--- src/rtl/bus_transfer_ctrl_pkg.sv ---
// Shared constants for the bus transfer controller: mux source select codes,
// idle select code, default sizing and the controller state encoding.
package bus_transfer_ctrl_pkg;

   localparam int DEF_NUM_SRC = 24;
   localparam int DEF_NUM_DST = 24;
   localparam int DEF_SEL_W   = 5;
   localparam int DEF_CNT_W   = 16;

   // Unmapped mux code: the bus reads as zero while nobody drives it.
   localparam logic [4:0] IDLE_SEL = 5'd31;

   localparam logic [4:0] SRC_R0     = 5'd0;
   localparam logic [4:0] SRC_R1     = 5'd1;
   localparam logic [4:0] SRC_R2     = 5'd2;
   localparam logic [4:0] SRC_R3     = 5'd3;
   localparam logic [4:0] SRC_R4     = 5'd4;
   localparam logic [4:0] SRC_R5     = 5'd5;
   localparam logic [4:0] SRC_R6     = 5'd6;
   localparam logic [4:0] SRC_R7     = 5'd7;
   localparam logic [4:0] SRC_R8     = 5'd8;
   localparam logic [4:0] SRC_R9     = 5'd9;
   localparam logic [4:0] SRC_R10    = 5'd10;
   localparam logic [4:0] SRC_R11    = 5'd11;
   localparam logic [4:0] SRC_R12    = 5'd12;
   localparam logic [4:0] SRC_R13    = 5'd13;
   localparam logic [4:0] SRC_R14    = 5'd14;
   localparam logic [4:0] SRC_R15    = 5'd15;
   localparam logic [4:0] SRC_HI     = 5'd16;
   localparam logic [4:0] SRC_LO     = 5'd17;
   localparam logic [4:0] SRC_ZHI    = 5'd18;
   localparam logic [4:0] SRC_ZLO    = 5'd19;
   localparam logic [4:0] SRC_PC     = 5'd20;
   localparam logic [4:0] SRC_MDR    = 5'd21;
   localparam logic [4:0] SRC_INPORT = 5'd22;
   localparam logic [4:0] SRC_C      = 5'd23;

   typedef enum logic [1:0] {
      IDLE  = 2'd0,
      DRIVE = 2'd1,
      LOAD  = 2'd2
   } state_e;

endpackage

--- src/rtl/bus_transfer_ctrl_onehot_encoder_chk.sv ---
// One-hot to binary encoder; valid_o is high only when exactly one bit is set,
// so code_o is meaningful only while valid_o is high.
module onehot_encoder_chk #(
   parameter int N = 24,
   parameter int W = 5
) (
   input  logic [N-1:0] onehot_i,
   output logic [W-1:0] code_o,
   output logic         valid_o
);

   always_comb begin
      code_o = '0;
      for (int i = 0; i < N; i++) begin
         if (onehot_i[i]) code_o = code_o | W'(i);
      end
   end

   // Clearing the lowest set bit leaves zero only for a single-bit vector.
   assign valid_o = (onehot_i != '0) && ((onehot_i & (onehot_i - N'(1))) == '0);

endmodule

--- src/rtl/bus_transfer_ctrl.sv ---
// Source-side bus transfer controller: encodes a one-hot source strobe into the
// mux select, holds it for a settle cycle, then pulses the destination load.
module bus_transfer_ctrl
   import bus_transfer_ctrl_pkg::*;
#(
   parameter int NUM_SRC = DEF_NUM_SRC,
   parameter int NUM_DST = DEF_NUM_DST,
   parameter int SEL_W   = DEF_SEL_W,
   parameter int CNT_W   = DEF_CNT_W
) (
   input  logic               clk,
   input  logic               clr_n,
   input  logic               req_valid,
   output logic               req_ready,
   input  logic [NUM_SRC-1:0] src_out,
   input  logic [SEL_W-1:0]   dst_code,
   output logic [SEL_W-1:0]   bus_sel,
   output logic               bus_busy,
   output logic [NUM_DST-1:0] dst_load,
   output logic               done,
   output logic               err,
   output logic               err_sticky,
   output logic [CNT_W-1:0]   xfer_count
);

   localparam logic [SEL_W-1:0] IDLE_CODE = SEL_W'(IDLE_SEL);

   state_e             state_q, state_d;
   logic [SEL_W-1:0]   sel_q, sel_d;
   logic [SEL_W-1:0]   dst_q, dst_d;
   logic [NUM_DST-1:0] load_q, load_d;
   logic               done_q, done_d;
   logic               err_q, err_d;
   logic               sticky_q, sticky_d;
   logic [CNT_W-1:0]   cnt_q, cnt_d;

   logic [SEL_W-1:0]   enc_code;
   logic               enc_valid;
   logic               dst_ok;

   onehot_encoder_chk #(
      .N (NUM_SRC),
      .W (SEL_W)
   ) u_enc (
      .onehot_i (src_out),
      .code_o   (enc_code),
      .valid_o  (enc_valid)
   );

   assign dst_ok = 32'(dst_code) < NUM_DST;

   always_comb begin
      state_d  = state_q;
      sel_d    = sel_q;
      dst_d    = dst_q;
      load_d   = '0;
      done_d   = 1'b0;
      err_d    = 1'b0;
      sticky_d = sticky_q;
      cnt_d    = cnt_q;
      case (state_q)
         IDLE: begin
            if (req_valid) begin
               if (enc_valid && dst_ok) begin
                  state_d = DRIVE;
                  sel_d   = enc_code;
                  dst_d   = dst_code;
               end else begin
                  err_d    = 1'b1;
                  sticky_d = 1'b1;
               end
            end
         end
         // Select has settled for a cycle; commit the load on the next one.
         DRIVE: begin
            state_d = LOAD;
            load_d  = NUM_DST'(1) << dst_q;
            done_d  = 1'b1;
            cnt_d   = cnt_q + CNT_W'(1);
         end
         LOAD: begin
            state_d = IDLE;
            sel_d   = IDLE_CODE;
         end
         default: begin
            state_d = IDLE;
            sel_d   = IDLE_CODE;
         end
      endcase
   end

   always_ff @(posedge clk) begin
      if (!clr_n) begin
         state_q  <= IDLE;
         sel_q    <= IDLE_CODE;
         dst_q    <= '0;
         load_q   <= '0;
         done_q   <= 1'b0;
         err_q    <= 1'b0;
         sticky_q <= 1'b0;
         cnt_q    <= '0;
      end else begin
         state_q  <= state_d;
         sel_q    <= sel_d;
         dst_q    <= dst_d;
         load_q   <= load_d;
         done_q   <= done_d;
         err_q    <= err_d;
         sticky_q <= sticky_d;
         cnt_q    <= cnt_d;
      end
   end

   assign req_ready  = (state_q == IDLE);
   assign bus_busy   = (state_q != IDLE);
   assign bus_sel    = sel_q;
   assign dst_load   = load_q;
   assign done       = done_q;
   assign err        = err_q;
   assign err_sticky = sticky_q;
   assign xfer_count = cnt_q;

endmodule

--- config.mk ---
export PLATFORM = ihp-sg13g2
export DESIGN_NAME = bus_transfer_ctrl
export DESIGN_NICKNAME = d
export VERILOG_FILES = /design/src/rtl/bus_transfer_ctrl_pkg.sv /design/src/rtl/bus_transfer_ctrl_onehot_encoder_chk.sv /design/src/rtl/bus_transfer_ctrl.sv
export SDC_FILE = /design/constraint.sdc
export NUM_CORES = 1
export LEC_CHECK = 0
export BUFFER_PORTS_ARGS = -buffer_cell sg13g2_buf_2
export CORE_AREA = 18 18 123 178
export DETAILED_ROUTE_END_ITERATION = 16
export DIE_AREA = 0 0 141 196
export PLACE_DENSITY = 0.53
export SYNTH_ARGS = -nofsm -noshare
export SYNTH_HDL_FRONTEND = slang
export SYNTH_SLANG_ARGS = --single-unit
--- constraint.sdc ---
create_clock -name clk -period 3.4 [get_ports clk]
set_input_delay 0.34 -clock clk [delete_from_list [all_inputs] [get_ports clk]]
set_output_delay 0.34 -clock clk [all_outputs]
set_load 0.02 [all_outputs]
--- ihp-sg13g2_excerpts/config.mk ---
# Excerpt of ihp-sg13g2/config.mk
# The design's config.mk overrides what is set with ?=.
export DONT_USE_CELLS += \
sg13g2_lgcp_1 \
sg13g2_sighold \
sg13g2_slgcp_1 \
sg13g2_dfrbp_2
export MIN_ROUTING_LAYER    ?= Metal2
export MAX_ROUTING_LAYER    ?= Metal5
--- ihp-sg13g2_excerpts/tech.lef ---
# Excerpt of ihp-sg13g2/lef/sg13g2_tech.lef
LAYER Metal2
  TYPE ROUTING ;
  DIRECTION VERTICAL ;
  PITCH 0.48 ;
  WIDTH 0.20 ;
END Metal2
LAYER Metal3
  TYPE ROUTING ;
  DIRECTION HORIZONTAL ;
  PITCH 0.42 ;
  WIDTH 0.20 ;
END Metal3
LAYER Metal4
  TYPE ROUTING ;
  DIRECTION VERTICAL ;
  PITCH 0.48 ;
  WIDTH 0.20 ;
END Metal4
LAYER Metal5
  TYPE ROUTING ;
  DIRECTION HORIZONTAL ;
  PITCH 0.42 ;
  WIDTH 0.20 ;
END Metal5
# Excerpt of ihp-sg13g2/lef/sg13g2_stdcell.lef
SITE CoreSite
  CLASS CORE ;
  SIZE 0.48 BY 3.78 ;
END CoreSite
--- ihp-sg13g2_excerpts/setRC.tcl ---
# Excerpt of ihp-sg13g2/setRC.tcl
# Resistance in kohm and capacitance in pF, per um of wire. Final timing uses extracted values instead.
set_layer_rc -layer Metal2 -resistance 2.53519E-03 -capacitance 1.69121E-04
set_layer_rc -layer Metal3 -resistance 1.54329E-03 -capacitance 1.82832E-04
set_layer_rc -layer Metal4 -resistance 6.31424E-04 -capacitance 1.66454E-04
set_layer_rc -layer Metal5 -resistance 6.84051E-04 -capacitance 8.57431E-05
set_wire_rc -signal -resistance 2.07259E-03 -capacitance 1.73072E-04
set_wire_rc -clock -resistance 2.48603E-03 -capacitance 1.44812E-04
--- ihp-sg13g2_excerpts/cells.lib ---
/* An excerpt, not the whole library; the values are those that the flow read. It holds, for a
   selection of cell families, the type with the most instances after synthesis of the first run. It
   also covers part of the worst setup path after synthesis of the first run. Some of that path's
   arcs have their delay table, with only the index points near the path's slews and loads. Where
   several tables fit an arc's edges, the slowest sets its delay; tables that set no delay on this
   path are left out. Other cells, attributes and tables are omitted. */
/* ihp-sg13g2/lib/sg13g2_stdcell_typ_1p20V_25C.lib */
library (sg13g2_stdcell_typ_1p20V_25C) {
  delay_model : table_lookup;
  capacitive_load_unit (1,pf);
  leakage_power_unit : "1pW";
  time_unit : "1ns";
  voltage_unit : "1V";
  nom_temperature : 25;
  nom_voltage : 1.2;
  operating_conditions (sg13g2_stdcell_typ_1p20V_25C) {
    process : 1;
    temperature : 25;
    voltage : 1.2;
  }
  lu_table_template (TIMING_DELAY_7x7ds1) {
    variable_1 : input_net_transition;
    variable_2 : total_output_net_capacitance;
  }
  cell (sg13g2_a221oi_1) {
    area : 14.5152;
    pin (Y) {
      direction : "output";
      function : "!((A1*A2)+(B1*B2)+C1)";
      max_capacitance : 0.3;
      timing () {
        related_pin : "A2";
        timing_sense : negative_unate;
        timing_type : combinational;
        when : "(A1 * B1 * !B2 * !C1)";
        cell_rise (TIMING_DELAY_7x7ds1) {
          index_1 ("0.0186, 0.0966, 0.174");
          index_2 ("0.001, 0.0234, 0.039");
          values ( \
            "0.118621, 0.318279, 0.455509", \
            "0.148888, 0.349803, 0.48724", \
            "0.16945, 0.373222, 0.510878" \
          );
        }
      }
    }
    pin (A1) {
      direction : "input";
      capacitance : 0.00296655;
    }
    pin (A2) {
      direction : "input";
      capacitance : 0.00300247;
    }
    pin (B1) {
      direction : "input";
      capacitance : 0.00292453;
    }
    pin (B2) {
      direction : "input";
      capacitance : 0.00302059;
    }
    pin (C1) {
      direction : "input";
      capacitance : 0.0028559;
    }
  }
  cell (sg13g2_and2_1) {
    area : 9.072;
    cell_leakage_power : 137.61;
    pin (X) {
      direction : "output";
      function : "(A*B)";
      max_capacitance : 0.3;
    }
    pin (A) {
      direction : "input";
      capacitance : 0.00254256;
    }
    pin (B) {
      direction : "input";
      capacitance : 0.00253612;
    }
  }
  cell (sg13g2_buf_4) {
    area : 14.5152;
    pin (X) {
      direction : "output";
      function : "A";
      max_capacitance : 1.2;
      timing () {
        related_pin : "A";
        timing_sense : positive_unate;
        timing_type : combinational;
        cell_fall (TIMING_DELAY_7x7ds1) {
          index_1 ("0.0186, 0.0966, 0.174");
          index_2 ("0.001, 0.0936");
          values ( \
            "0.0624446, 0.126646", \
            "0.0998451, 0.165055", \
            "0.124525, 0.191821" \
          );
        }
      }
    }
    pin (A) {
      direction : "input";
      capacitance : 0.00370215;
    }
  }
  cell (sg13g2_dfrbpq_1) {
    area : 48.9888;
    cell_leakage_power : 510.516;
    pin (Q) {
      direction : "output";
      function : "IQ";
      max_capacitance : 0.3;
    }
    pin (CLK) {
      direction : "input";
      capacitance : 0.00276968;
    }
    pin (D) {
      direction : "input";
      capacitance : 0.00141962;
    }
    pin (RESET_B) {
      direction : "input";
      capacitance : 0.00508666;
    }
    ff (IQ,IQN) {
      clear : "RESET_B'";
      clocked_on : "CLK";
      next_state : "D";
    }
  }
  cell (sg13g2_nand2_1) {
    area : 7.2576;
    cell_leakage_power : 81.2456;
    pin (Y) {
      direction : "output";
      function : "!(A*B)";
      max_capacitance : 0.3;
    }
    pin (A) {
      direction : "input";
      capacitance : 0.00288593;
    }
    pin (B) {
      direction : "input";
      capacitance : 0.00297812;
    }
  }
  cell (sg13g2_nand3_1) {
    area : 9.072;
    pin (Y) {
      direction : "output";
      function : "!(A*B*C)";
      max_capacitance : 0.3;
      timing () {
        related_pin : "A";
        timing_sense : negative_unate;
        timing_type : combinational;
        cell_fall (TIMING_DELAY_7x7ds1) {
          index_1 ("0.174, 0.3294");
          index_2 ("0.001, 0.0234");
          values ( \
            "0.0856332, 0.252329", \
            "0.108146, 0.311207" \
          );
        }
      }
    }
    pin (A) {
      direction : "input";
      capacitance : 0.00287977;
    }
    pin (B) {
      direction : "input";
      capacitance : 0.00300949;
    }
    pin (C) {
      direction : "input";
      capacitance : 0.00297917;
    }
  }
  cell (sg13g2_nor2_1) {
    area : 7.2576;
    cell_leakage_power : 82.9235;
    pin (Y) {
      direction : "output";
      function : "!(A+B)";
      max_capacitance : 0.3;
    }
    pin (A) {
      direction : "input";
      capacitance : 0.00304068;
    }
    pin (B) {
      direction : "input";
      capacitance : 0.00291906;
    }
  }
  cell (sg13g2_nor4_2) {
    area : 21.7728;
    pin (Y) {
      direction : "output";
      function : "!(A+B+C+D)";
      max_capacitance : 0.6;
      timing () {
        related_pin : "A";
        timing_sense : negative_unate;
        timing_type : combinational;
        cell_rise (TIMING_DELAY_7x7ds1) {
          index_1 ("0.0186, 0.0966");
          index_2 ("0.001, 0.0468, 0.078");
          values ( \
            "0.111204, 0.386114, 0.570494", \
            "0.13666, 0.41212, 0.597162" \
          );
        }
      }
    }
    pin (A) {
      direction : "input";
      capacitance : 0.00575888;
    }
    pin (B) {
      direction : "input";
      capacitance : 0.00571716;
    }
    pin (C) {
      direction : "input";
      capacitance : 0.00567206;
    }
    pin (D) {
      direction : "input";
      capacitance : 0.00553397;
    }
  }
  cell (sg13g2_o21ai_1) {
    area : 9.072;
    pin (Y) {
      direction : "output";
      function : "!((A1+A2)*B1)";
      max_capacitance : 0.3;
      timing () {
        related_pin : "B1";
        timing_sense : negative_unate;
        timing_type : combinational;
        when : "(!A1 * A2)";
        cell_fall (TIMING_DELAY_7x7ds1) {
          index_1 ("0.0186, 0.0966, 0.174");
          index_2 ("0.001, 0.0234, 0.039");
          values ( \
            "0.0305325, 0.125421, 0.189685", \
            "0.0513187, 0.164905, 0.230136", \
            "0.0623565, 0.198658, 0.268314" \
          );
        }
      }
    }
    pin (A1) {
      direction : "input";
      capacitance : 0.00337155;
    }
    pin (A2) {
      direction : "input";
      capacitance : 0.0033406;
    }
    pin (B1) {
      direction : "input";
      capacitance : 0.00320963;
    }
  }
  cell (sg13g2_or4_1) {
    area : 14.5152;
    pin (X) {
      direction : "output";
      function : "(A+B+C+D)";
      max_capacitance : 0.3;
      timing () {
        related_pin : "B";
        timing_sense : positive_unate;
        timing_type : combinational;
        cell_fall (TIMING_DELAY_7x7ds1) {
          index_1 ("0.0186, 0.0966, 0.174");
          index_2 ("0.001, 0.0234, 0.039");
          values ( \
            "0.181325, 0.268258, 0.309495", \
            "0.207851, 0.294941, 0.336359", \
            "0.227657, 0.315357, 0.35701" \
          );
        }
      }
    }
    pin (A) {
      direction : "input";
      capacitance : 0.00258785;
    }
    pin (B) {
      direction : "input";
      capacitance : 0.00249715;
    }
    pin (C) {
      direction : "input";
      capacitance : 0.00246439;
    }
    pin (D) {
      direction : "input";
      capacitance : 0.00238229;
    }
  }
}
# After elaboration in Yosys (flattened, before gate mapping)
# Index checks and enable logic that the tools add are counted.
# totals
reg_bits,55
latchBits,0
ram_bits,0
romBits,0
inputBits,32
output_inout_bits,50
mem_count,0
# classes
n_addsub,2
n_mul,0
div,0
n_lt_le_gt_ge,1
eq_ne,3
shifts,1
n_mux,31
bitwise_logic,3
n_reduce_logical,12
# op_table
operator,n
5-bit two-way mux,10
4-bit two-way mux,8
24-bit AND,1
24-bit logical NOT,1
24-bit nonzero test,1
1-bit by 5-bit left shift with 24-bit output (first input constant),1
24-bit by 1-bit subtractor with 24-bit output (second input constant),1
16-bit by 1-bit adder with 16-bit output (second input constant),1
3-bit two-way mux,4
3-bit AND reduction,4
5-bit one-hot mux with 2 select lines,1
2-bit two-way mux,4
5-bit less-than comparator (second input constant),1
2-bit one-hot mux with 2 select lines,1
2-bit AND reduction,2
1-bit two-way mux,3
2-bit by 1-bit == test with 1-bit output (second input constant),1
1-bit logical AND,2
2-bit logical NOT,1
2-bit by 1-bit != test with 1-bit output (second input constant),1
2-bit != test (second input constant),1
1-bit NOT,2
2-bit nonzero test,1

# Longest topological paths before layout
# Gate-level depths: netlist of the first run.
# logic_depth
depth_word,26
depth_mapped,9

# Hierarchy
# From an unflattened synthesis of the first run, not the netlist that was laid out.
# hier_totals
hier_cells,270
area_unflattened_um2,4809.8
# by_module_without_submodules
module,instances,cells_per_inst,area_per_inst_um2,seq_area_each_um2
bus_transfer_ctrl,1,212,4196.7,2694.4
onehot_encoder_chk,1,58,613.1,0.0

# Worst setup path after synthesis of the first run
# OpenSTA, ideal clock, no wires.
# synth_timing
path_kind,input port to flip-flop
startpoint,in src_out[3]
endpoint,reg dst_q[0]
t_arrival_ns,1.503
path_slack_ns,1.775
path_stages,9
path_buffers,2
cell_sequence,nor4_2 > nand3_1 > buf_4 > or4_1 > a221oi_1 > nand4_1 > buf_4 > nand3_1 > o21ai_1
# synth_via
elab_chain_len,6
# synth_lines
item,line,source
"start, declared",bus_transfer_ctrl.sv:15,"input logic [NUM_SRC-1:0] src_out,"
24-bit by 1-bit subtractor with 24-bit output,bus_transfer_ctrl_onehot_encoder_chk.sv:20,assign valid_o = (onehot_i != '0) && ((onehot_i & (onehot_i - N'(1))) == '0);
24-bit AND,bus_transfer_ctrl_onehot_encoder_chk.sv:20,
24-bit logical NOT,bus_transfer_ctrl_onehot_encoder_chk.sv:20,
1-bit logical AND *,bus_transfer_ctrl_onehot_encoder_chk.sv:20,
1-bit logical AND *,bus_transfer_ctrl.sv:64,if (enc_valid && dst_ok) begin
3-bit AND reduction (no line) *,--,
"end signal, assigned",bus_transfer_ctrl.sv:105,dst_q <= dst_d;
"end, declared",bus_transfer_ctrl.sv:30,"logic [SEL_W-1:0] dst_q, dst_d;"
# Mark *: on every way between the ends. The rest lies on a longest branch, timed or not.
# A chain may end at the register's enable or synchronous reset.

# Worst setup path after layout of the first run
# layout_timing
startpoint,in src_out[3]
endpoint,reg dst_q[4]
# Same word-level chain as after synthesis.

# The excerpt's cells in the synthesized netlist of the first run
# synth_cell_usage
cell_type,n,total_area_um2
dfrbpq_1,55,2694.4
nor2_1,38,275.8
and2_1,20,181.4
nand2_1,17,123.4
nand3_1,14,127.0
o21ai_1,10,90.7
or4_1,9,130.6
nor4_2,2,43.5
a221oi_1,2,29.0
buf_4,2,29.0
types not in the excerpt (20),109,1133.8
total,278,4858.7

# Cell delays on the worst setup path before layout of the first run
# OpenSTA, ideal clock, no wires.
# synth_path_start
path_kind,input port to flip-flop
input_arrival_ns,0.3400
# synth_arcs
cell_type,pins,edges,in_slew_ns,load_cap_pF,arc_delay_ns
nor4_2,A -> Y,fall -> rise,0.0000,0.0172,0.2022
nand3_1,A -> Y,rise -> fall,0.2026,0.0036,0.1095
buf_4,A -> X,fall -> fall,0.0845,0.0240,0.1102
or4_1,B -> X,fall -> fall,0.0350,0.0060,0.2063
a221oi_1,A2 -> Y,fall -> rise,0.0517,0.0062,0.1781
nand4_1,D -> Y,rise -> fall,0.1477,0.0036,0.1415
buf_4,A -> X,fall -> fall,0.1198,0.0307,0.1283
nand3_1,C -> Y,fall -> rise,0.0411,0.0033,0.0472
o21ai_1,B1 -> Y,rise -> fall,0.0450,0.0014,0.0395
# synth_path_end
t_arrival_ns,1.5028
required_time_ns,3.2777
path_slack_ns,1.7750

==> results of run 1 <==
-- worst reg2reg max path, stage delays in order, from the launching register on --
cell and delay [ps]:
dfrbpq_1 250, nand3b_1 220, nor4_2 260, nand4_1 300, nor3_2 210, nand4_1 170
xor2_1 130, nor2_1 60
-- placed cells by master, fill, tap and decap left out, types with 2 or more instances in the layout --
| cell | netlist | final |
|---|---|---|
| inv_1 | 11 | 12 |
| a21oi_1 | 9 | 9 |
| nor4_1 | 7 | 7 |
| nand2_1 | 17 | 17 |
| nand2b_1 | 9 | 9 |
| dfrbpq_1 | 55 | 55 |
| buf_8 | 0 | 9 |
| nand3_1 | 14 | 14 |
| tiehi | 1 | 55 |
| or2_1 | 5 | 5 |
| or4_1 | 9 | 9 |
| a22oi_1 | 6 | 6 |
| buf_2 | 1 | 81 |
| nor2_1 | 38 | 38 |
| nor3_1 | 16 | 16 |
| xnor2_1 | 12 | 12 |
| nand4_1 | 7 | 7 |
| nor4_2 | 2 | 2 |
| nand3b_1 | 3 | 3 |
| and2_1 | 20 | 20 |
| nor2b_1 | 3 | 3 |
| buf_1 | 5 | 7 |
| mux2_1 | 3 | 3 |
| and4_1 | 2 | 2 |
| a221oi_1 | 2 | 2 |
| o21ai_1 | 10 | 10 |
| xor2_1 | 6 | 6 |
-- flip-flops by register name, summed over array words and instances, names as in the netlist --
| name | cells |
|---|---|
| done | 1 |
| dst_q | 5 |
| err_sticky | 1 |
| state_q | 2 |
| dst_load | 24 |
| xfer_count | 16 |
| bus_sel | 5 |
| err | 1 |
-- cell families after synthesis --
logic type	after synthesis
DFF	55
AOI/OAI and AO/OA	27
xor gates and xnor gates	18
other	1
muxes	3
buffers and inverters	19
and+or+nand+nor	155
-- power breakdown --
part	internal, µW	total (µW)	switching, µW
clock	195	342	146
sequential	868	869	0.398
combinational	17.7	50.7	33.0
total	1080	1260	179
-- cell type report --
cell class	count	share of cell area (%)
clock buffer	9	3.44
clock inverter	1	0.0881
inverter	11	0.969
multi-input combinational	203	32.7
sequential	55	43.6
tie	55	6.46
timing repair buffer	88	12.7
-- layer usage --
layer | vias to the layer above | share of wire (%)
Metal5 | - | 0
Metal3 | 39 | 41
Metal4 | 0 | 2.5
Metal1 | 1238 | -
Metal2 | 950 | 56
-- worst max-delay path by stage --
stage                     startpoint        to  slack, ps  depth (start not counted)
after global placement    src_out[3]  dst_q[3]       1470                         10
after floorplan           src_out[3]  dst_q[0]       1770                          9
after global routing      src_out[3]  dst_q[4]       1330                         10
after detailed placement  src_out[3]  dst_q[4]       1360                         10
after CTS                 src_out[3]  dst_q[4]       1560                         10
final                     src_out[3]  dst_q[4]       1550                         10
-- per-stage QoR --
stage / std cells / total power [µW] / utilization [%] / instance area [µm²]
finish: 422 / 1260 / 37.2 / 6180
global placement: 412 / 926 / 35.9 / 5960
floorplan: 332 / 899 / - / 5250
global route: 422 / 1300 / 37.2 / 6180
detailed placement: 412 / 926 / 35.9 / 5960
CTS: 422 / 1280 / 37.2 / 6180
==> impl_metrics.toml, run 1 <==
[outcome]
status = "finished, final reports clean"

[setup_path]
critPathArrivalTime_ps = 1910
regToRegStartpoint = "state_q[0]"
cp.required_ps = 3450
worst-path-buf-inv = 3
cp_max_fo = 8
timing.rr.end = "xfer_count[15]"
crit_path_start_kind = "input pin"
r2r_cells = 7
end_kind = "register"
worstPathCellList = "buf_2, nor4_2, nand3_1, buf_1, or3_1, a221oi_1, nand4_1, buf_1, nand3_1, o21ai_1"
crit_type = "input pin to register"
cp_top_family = "simple AND/OR/NAND/NOR gates"
slowest_delay_ps = 250
slowest_stage = "nor4_2"
reg2reg_slack_ps = 1690

[sta]
slew_headroom_pct = 85.3
max_freq_ghz = 0.539
finalClockSkew_ps = 3.06
setup_viol = 0
worst_pin_slew_ps = 369
slew_viol_final = 0
min_period_ps = 1850
fanout_violations = 0
period_share_pct = 54.5
tns_ps = 0
setup_ws_ps = 1550
holdWs_ps = 285
hold_viol_final = 0
rsz0062_at_grt = "no"

[floorplanning]
ios = 82
initial_core_util_pct = 29.2
die_area_um2 = 27600
tapCellCount = 0
die_h_um = 196
rows = 42
die_w_um = 141
core_um2 = 16600

[detailed_routing]
ant_nets = 0
routed-wl-metal4_um = 255
viasPerCell = 5.28
firstDrtPassIters = 4
drt_iter0_drc = 103
wl_per_cell_um = 23.9
drc = 0
vias = 2227
metal3WireLength_mm = 4.17
wl_mm = 10.1
wirelength_metal2_mm = 5.65

[layout]
nNetsFinal = 455
fill_cells = 1122
drive_gt1_share_pct = 22.3
ff_latch_area_um2 = 2690
area.growth.synth_to_final_pct = 27.2
multi_input_area_um2 = 2020
diodes = 0

[clocking]
htree_num_levels = 3
numCtsBuffers = 9
hold_buffers = 0
cts_setup_buffers = 0
cts-root-buf = "buf_8"
cts_resized = 0
clock_sinks = 55
cts_tree = "done"
cts.clk_slew.worst_paths_ps = 30
clk_latency_ps = 180
clockBufferDepth = 2

[synthesis]
synth_comb_area_leader = "simple AND/OR/NAND/NOR gates"
synth_common_cells = "dfrbpq_1, nor2_1, and2_1"
synth.most_common_cell = "dfrbpq_1"
synth_top_area_share_pct = 55.5
avgSynthCellArea_um2 = 17.5
synth_area_leaders = "dfrbpq_1, nor2_1, and2_1"
synth_top_cell_by_area = "dfrbpq_1"
yosys.area_share.simple_pct = 29.7
synth_warnings = 1
syn_inst = 278
synth-seq-cells = 55
ys.flop_type = "dfrbpq_1"
synth_xor_area_share_pct = 5.38
syn_area_um2 = 4860
yosysUniqueCellTypes = 30
synth_compound_gate_area_share_pct = 5.48
synth.yosys.seq_area_share_pct = 55.5
synthMuxAreaShare_pct = 1.12

[power]
power_density_nw_per_um2 = 204
leakage_uw = 0.666
max-vdd-ir-drop_v = 0.00168

[global_routing]
busiest_layer = "Metal2"
metal2_usage_pct = 13.8
gr-total-overflow = 0
grt_pass1_wl_mm = 15.2
track_usage_pct = 5.11
grtUsagemetal4_pct = 0.181
grt_start_max_net_pins = 9
grt_use_metal3_pct = 7.22
grt_pass1_vias = 2237
antenna_found_initial = 0

[place]
globalplace.congestion = 0.573
dp_hpwl_mm = 8.39
io_buffers = 81
dp_slack_ps = 1360

[min_path]
hold_path_class = "register to register"
min_path_cells = 2
min_to = "err_sticky"
hold_start = "err_sticky"

[flow_run]
cap_viol_max_count = 0
Power figures use the tool's default switching activity.
==> inputs of run 2 (changes only) <==
--- a/config.mk
+++ b/config.mk
@@ -9,7 +9,7 @@
 export CORE_AREA = 18 18 123 178
 export DETAILED_ROUTE_END_ITERATION = 16
 export DIE_AREA = 0 0 141 196
-export PLACE_DENSITY = 0.53
+export PLACE_DENSITY = 0.55
 export SYNTH_ARGS = -nofsm -noshare
 export SYNTH_HDL_FRONTEND = slang
 export SYNTH_SLANG_ARGS = --single-unit
==> constraint.sdc (replaced) <==
create_clock -name clk -period 1.6 [get_ports clk]
set_input_delay 0.16 -clock clk [delete_from_list [all_inputs] [get_ports clk]]
set_output_delay 0.16 -clock clk [all_outputs]
set_load 0.02 [all_outputs]
==> run 2 against run 1 <==
Compared with the run above: utilization is 0.87 points higher; routed wire length up 0.52%; worst hold slack worse by 130 ps; combinational power up 120%; via count rose by 1.8%; clock skew is 0.86 ps lower; first-iteration DRC count grew 0.97%; critical path type unchanged; power rose by 110%; sequential share of layout area is 1.0 points lower.
==> impl_metrics.toml, run 2 (synthesis gave the netlist of run 1 again) <==
[sta]
period_share_pct = 91.6
rsz0062_at_grt = "no"
setup_viol = 0
fanout_violations = 0
worst_pin_slew_ps = 237
slew_headroom_pct = 90.6
hold_viol_final = 0
min_period_ps = 1460
finalClockSkew_ps = 2.20
holdWs_ps = 151
max_freq_ghz = 0.683
slew_viol_final = 0

[clocking]
htree_num_levels = 3
cts_setup_buffers = 0
clk_latency_ps = 180
cts.clk_slew.worst_paths_ps = 30
cts_tree = "done"
cts_resized = 0
hold_buffers = 0
clockBufferDepth = 2
clock_sinks = 55
numCtsBuffers = 9
cts-root-buf = "buf_8"

[global_routing]
antenna_found_initial = 0
gr-total-overflow = 0
grt_pass1_wl_mm = 15.4
track_usage_pct = 5.11
grt_start_max_net_pins = 9
grt_pass1_vias = 2347

[place]
io_buffers = 81
dp_hpwl_mm = 8.59
dp.cells = 431
globalplace.congestion = 0.540

[setup_path]
end_kind = "register"
cp.required_ps = 1650
cp_max_fo = 8
critPathMostFrequentCell = "buf_1"
worstPathCellList = "buf_2, nor3_1, nand3_1, buf_1, or3_1, a221oi_1, nand4_1, buf_4, buf_1, o21ai_1"
crit_type = "input pin to register"
critPathArrivalTime_ps = 1510
worst-path-buf-inv = 4
crit_path_start_kind = "input pin"
slowest_delay_ps = 180
slowest_stage = "nand4_1"
cp_top_family = "simple AND/OR/NAND/NOR gates"

[layout]
utilization_pct = 38.1
largest_reg_flops = 24
diodes = 0
layout.cells.non_filler = 441
final_common_cell = "buf_2"
multi_input_area_um2 = 2020
nNetsFinal = 474
fill_cells = 1117
layout_common_cells = "buf_2, dfrbpq_1, tiehi"
drive_gt1_share_pct = 21.5
area.growth.synth_to_final_pct = 30.2
ff_latch_area_um2 = 2690

[power]
p_int_uw = 2300
combPwrFrac_pct = 4.1
power.switching_uw = 374
max-vdd-ir-drop_v = 0.00589
pwr-share-seq_pct = 69.0
power_density_nw_per_um2 = 423
fin_total_pwr_uw = 2680
leakage_uw = 0.657
swShare_pct = 14.0
power.share.clock_pct = 26.8

[floorplanning]
die_w_um = 141
die_area_um2 = 27600
rows = 42
tapCellCount = 0
initial_core_util_pct = 29.2
die_h_um = 196
ios = 82
core_um2 = 16600

[detailed_routing]
viasPerCell = 5.14
ant_nets = 0
drt_iter0_drc = 104
firstDrtPassIters = 4
wl_per_cell_um = 23.0
drc = 0
vias = 2267
wl_mm = 10.1

[min_path]
hold_path_class = "input pin to register"

[flow_run]
cap_viol_max_count = 0

[outcome]
status = "finished, final reports clean"
-- run 2: cell count changes in the layout (fill, tap and decap cells not counted) --
cell,delta
buf_4,+1
buf_1,+18
-- run 2: worst reg2reg max path, stage by stage, from the launching register on --
cell and delay, ps:
dfrbpq_1 210, nand3b_1 130, nor4_2 180, nand4_1 210, nor3_2 190, nand4_1 160
xor2_1 130, nor2_1 50
-- run 2: metrics by stage --
stage	area [µm²]	setup TNS (ps)	worst slack [ps]
2_1_floorplan	5250	0	66.5
3_3_place_gp	6110	0	6.07
3_5_place_dp	6110	-70.3	-30.7
4_1_cts	6330	0	160
5_1_grt	6330	0	49.4
6_report	6330	0	135
-- run 2: final timing paths --
kind	to	startpoint	cells after the start	slack, ps
worst max-delay path	dst_q[1]	src_out[10]	10	140
worst min-delay path	dst_q[2]	dst_code[2]	3	150
worst max register to register	xfer_count[15]	xfer_count[0]	7	230
worst min register to register	dst_load[1]	dst_q[2]	1	320
-- run 2: power groups by stage --
stage	Clock, µW	Combinational (µW)	Sequential (µW)
after floorplan	0	46.6	1860
after global placement	0	109	1860
after detailed placement	0	109	1860
after CTS	745	110	1850
after global routing	791	125	1840
final	718	111	1850
-- run 2: final cells by class --
class                      count  area share, %
inverter                      11          0.947
multi-input combinational    203           32.0
clock inverter                 1         0.0861
clock buffer                   9           3.36
tie                           55           6.31
sequential                    55           42.6
timing repair buffer         107           14.7
-- run 2: routing by layer --
| metal | part of all wire [%] | GRT usage [%] | up-vias | wire (µm) |
|---|---|---|---|---|
| Metal5 | 0.069 | 0 | - | 7 |
| Metal4 | 4.8 | 0.396 | 3 | 483 |
| Metal3 | 41 | 7.19 | 56 | 4120 |
| Metal2 | 55 | 13.6 | 926 | 5520 |
| Metal1 | - | - | 1282 | - |
==> inputs of run 3 (changes only) <==
--- a/config.mk
+++ b/config.mk
@@ -6,10 +6,12 @@
 export NUM_CORES = 1
 export LEC_CHECK = 0
 export BUFFER_PORTS_ARGS = -buffer_cell sg13g2_buf_2
-export CORE_AREA = 18 18 123 178
+export CORE_AREA = 18 18 102 146
 export DETAILED_ROUTE_END_ITERATION = 16
-export DIE_AREA = 0 0 141 196
-export PLACE_DENSITY = 0.55
+export DIE_AREA = 0 0 120 164
+export PLACE_DENSITY = 0.79
+export RECOVER_POWER = 25
+export REMOVE_ABC_BUFFERS = 1
 export SYNTH_ARGS = -nofsm -noshare
 export SYNTH_HDL_FRONTEND = slang
 export SYNTH_SLANG_ARGS = --single-unit
==> run 3 against run 2 <==
Compared with the run above: combinational power about the same; largest cell class unchanged; sequential power about the same; largest power group unchanged; maximum frequency increased by 2.1%.
==> impl_metrics.toml, run 3 (synthesis gave the netlist of run 1 again) <==
[outcome]
status = "finished, final reports clean"

[global_routing]
track_usage_pct = 6.82
antenna_found_initial = 0
grt_start_max_net_pins = 9
gr-total-overflow = 0
grt_pass1_vias = 2326
grt_pass1_wl_mm = 14.8

[setup_path]
critPathMostFrequentCell = "nand4_1"
slowest_stage = "dfrbpq_1"
cp.required_ps = 1710
cp_max_fo = 6
r2r_cells = 7
crit_type = "register to register"
critPathArrivalTime_ps = 1540
reg2reg_slack_ps = 160
end_kind = "register"
slowest_delay_ps = 220
timing.rr.end = "xfer_count[15]"
crit_path_start_kind = "register"
worstPathCellList = "nand3b_1, nor4_2, nand4_1, nor3_2, nand4_1, xor2_1, nor2_1"
regToRegStartpoint = "state_q[1]"

[layout]
layout_common_cells = "buf_2, dfrbpq_1, tiehi"
nNetsFinal = 468
final_common_cell = "buf_2"
postLayoutCellArea_um2 = 6150
diodes = 0
drive_gt1_share_pct = 15.9
area.growth.synth_to_final_pct = 26.5
largest_reg_flops = 24

[clocking]
clock_sinks = 55
clk_latency_ps = 220
cts.clk_slew.worst_paths_ps = 50
cts_setup_buffers = 0
cts_tree = "done"
cts_resized = 0
hold_buffers = 0
numCtsBuffers = 9
htree_num_levels = 3
cts-root-buf = "buf_4"
clockBufferDepth = 2

[detailed_routing]
viasPerCell = 5.34
drc = 0
wl_mm = 9.55
vias = 2324
drt_iter0_drc = 153
firstDrtPassIters = 4
wl_per_cell_um = 22.0
ant_nets = 0

[sta]
slew_viol_final = 0
hold_viol_final = 0
fanout_violations = 0
period_share_pct = 89.7
tns_ps = 0
rsz0062_at_grt = "no"
setup_ws_ps = 165
slew_headroom_pct = 87.2
max_freq_ghz = 0.697
min_period_ps = 1440
setup_viol = 0
holdWs_ps = 98.7
finalClockSkew_ps = 4.37
worst_pin_slew_ps = 321

[min_path]
min_path_cells = 2
hold_start = "req_valid"
hold_path_class = "input pin to register"
min_to = "err"

[floorplanning]
tapCellCount = 0
core_um2 = 10400
die_area_um2 = 19700
rows = 33
initial_core_util_pct = 46.6
ios = 82
die_h_um = 164
die_w_um = 120

[place]
dp_slack_ps = -18.4
io_buffers = 81
globalplace.congestion = 0.578
placed_cell_area_um2 = 6060
dp_hpwl_mm = 8.16

[power]
max-vdd-ir-drop_v = 0.00268
leakage_uw = 0.289
fin_total_pwr_uw = 2420
power_density_nw_per_um2 = 393

[flow_run]
cap_viol_max_count = 0
-- run 3: changes by cell type in the layout (fill, tap and decap cells not counted) --
cell   before  now
buf_1      25   45
buf_2      81   56
buf_4       1    9
buf_8       9    0
-- run 3: how the worst max path moves through the flow --
stage	depth (start not counted)	from	end
2_1_floorplan	7	src_out[3]	dst_q[0]
3_3_place_gp	9	src_out[11]	dst_q[0]
3_5_place_dp	10	src_out[3]	dst_q[3]
4_1_cts	7	state_q[1]	xfer_count[15]
5_1_grt	7	state_q[1]	xfer_count[15]
6_report	7	state_q[1]	xfer_count[15]
-- run 3: metrics by stage --
step	util (%)	instances
2_1_floorplan	-	324
3_3_place_gp	58.1	425
3_5_place_dp	58.1	425
4_1_cts	59.4	435
5_1_grt	59.0	435
6_report	59.0	435
-- run 3: layout make-up --
class                   count  area, µm²
fillers                   584       4270
clock inverters             1       5.44
tie cells                  55        399
flip-flops and latches     55       2690
clock buffers               9        131
repair buffers            101        835
inverters                  11       59.9
multi-input cells         203       2020
-- run 3: worst max-delay path, delay by kind of cell (launching register included) --
kind / cells / cell delay (ps)
flops: 1 / 220
simple gates: 6 / 960
xor+xnor: 1 / 130
-- run 3: per-layer routing --
layer,track usage [%],up-vias,wire length (µm)
Metal5,0,-,0
Metal4,0.866,0,679
Metal3,9.21,88,3760
Metal2,18.4,968,5120
Metal1,-,1268,-
-- run 3: where the power goes --
group	internal (µW)	switching [µW]
Combinational	39.2	70.6
Clock	209	259
Sequential	1840	0.795
Total	2090	330
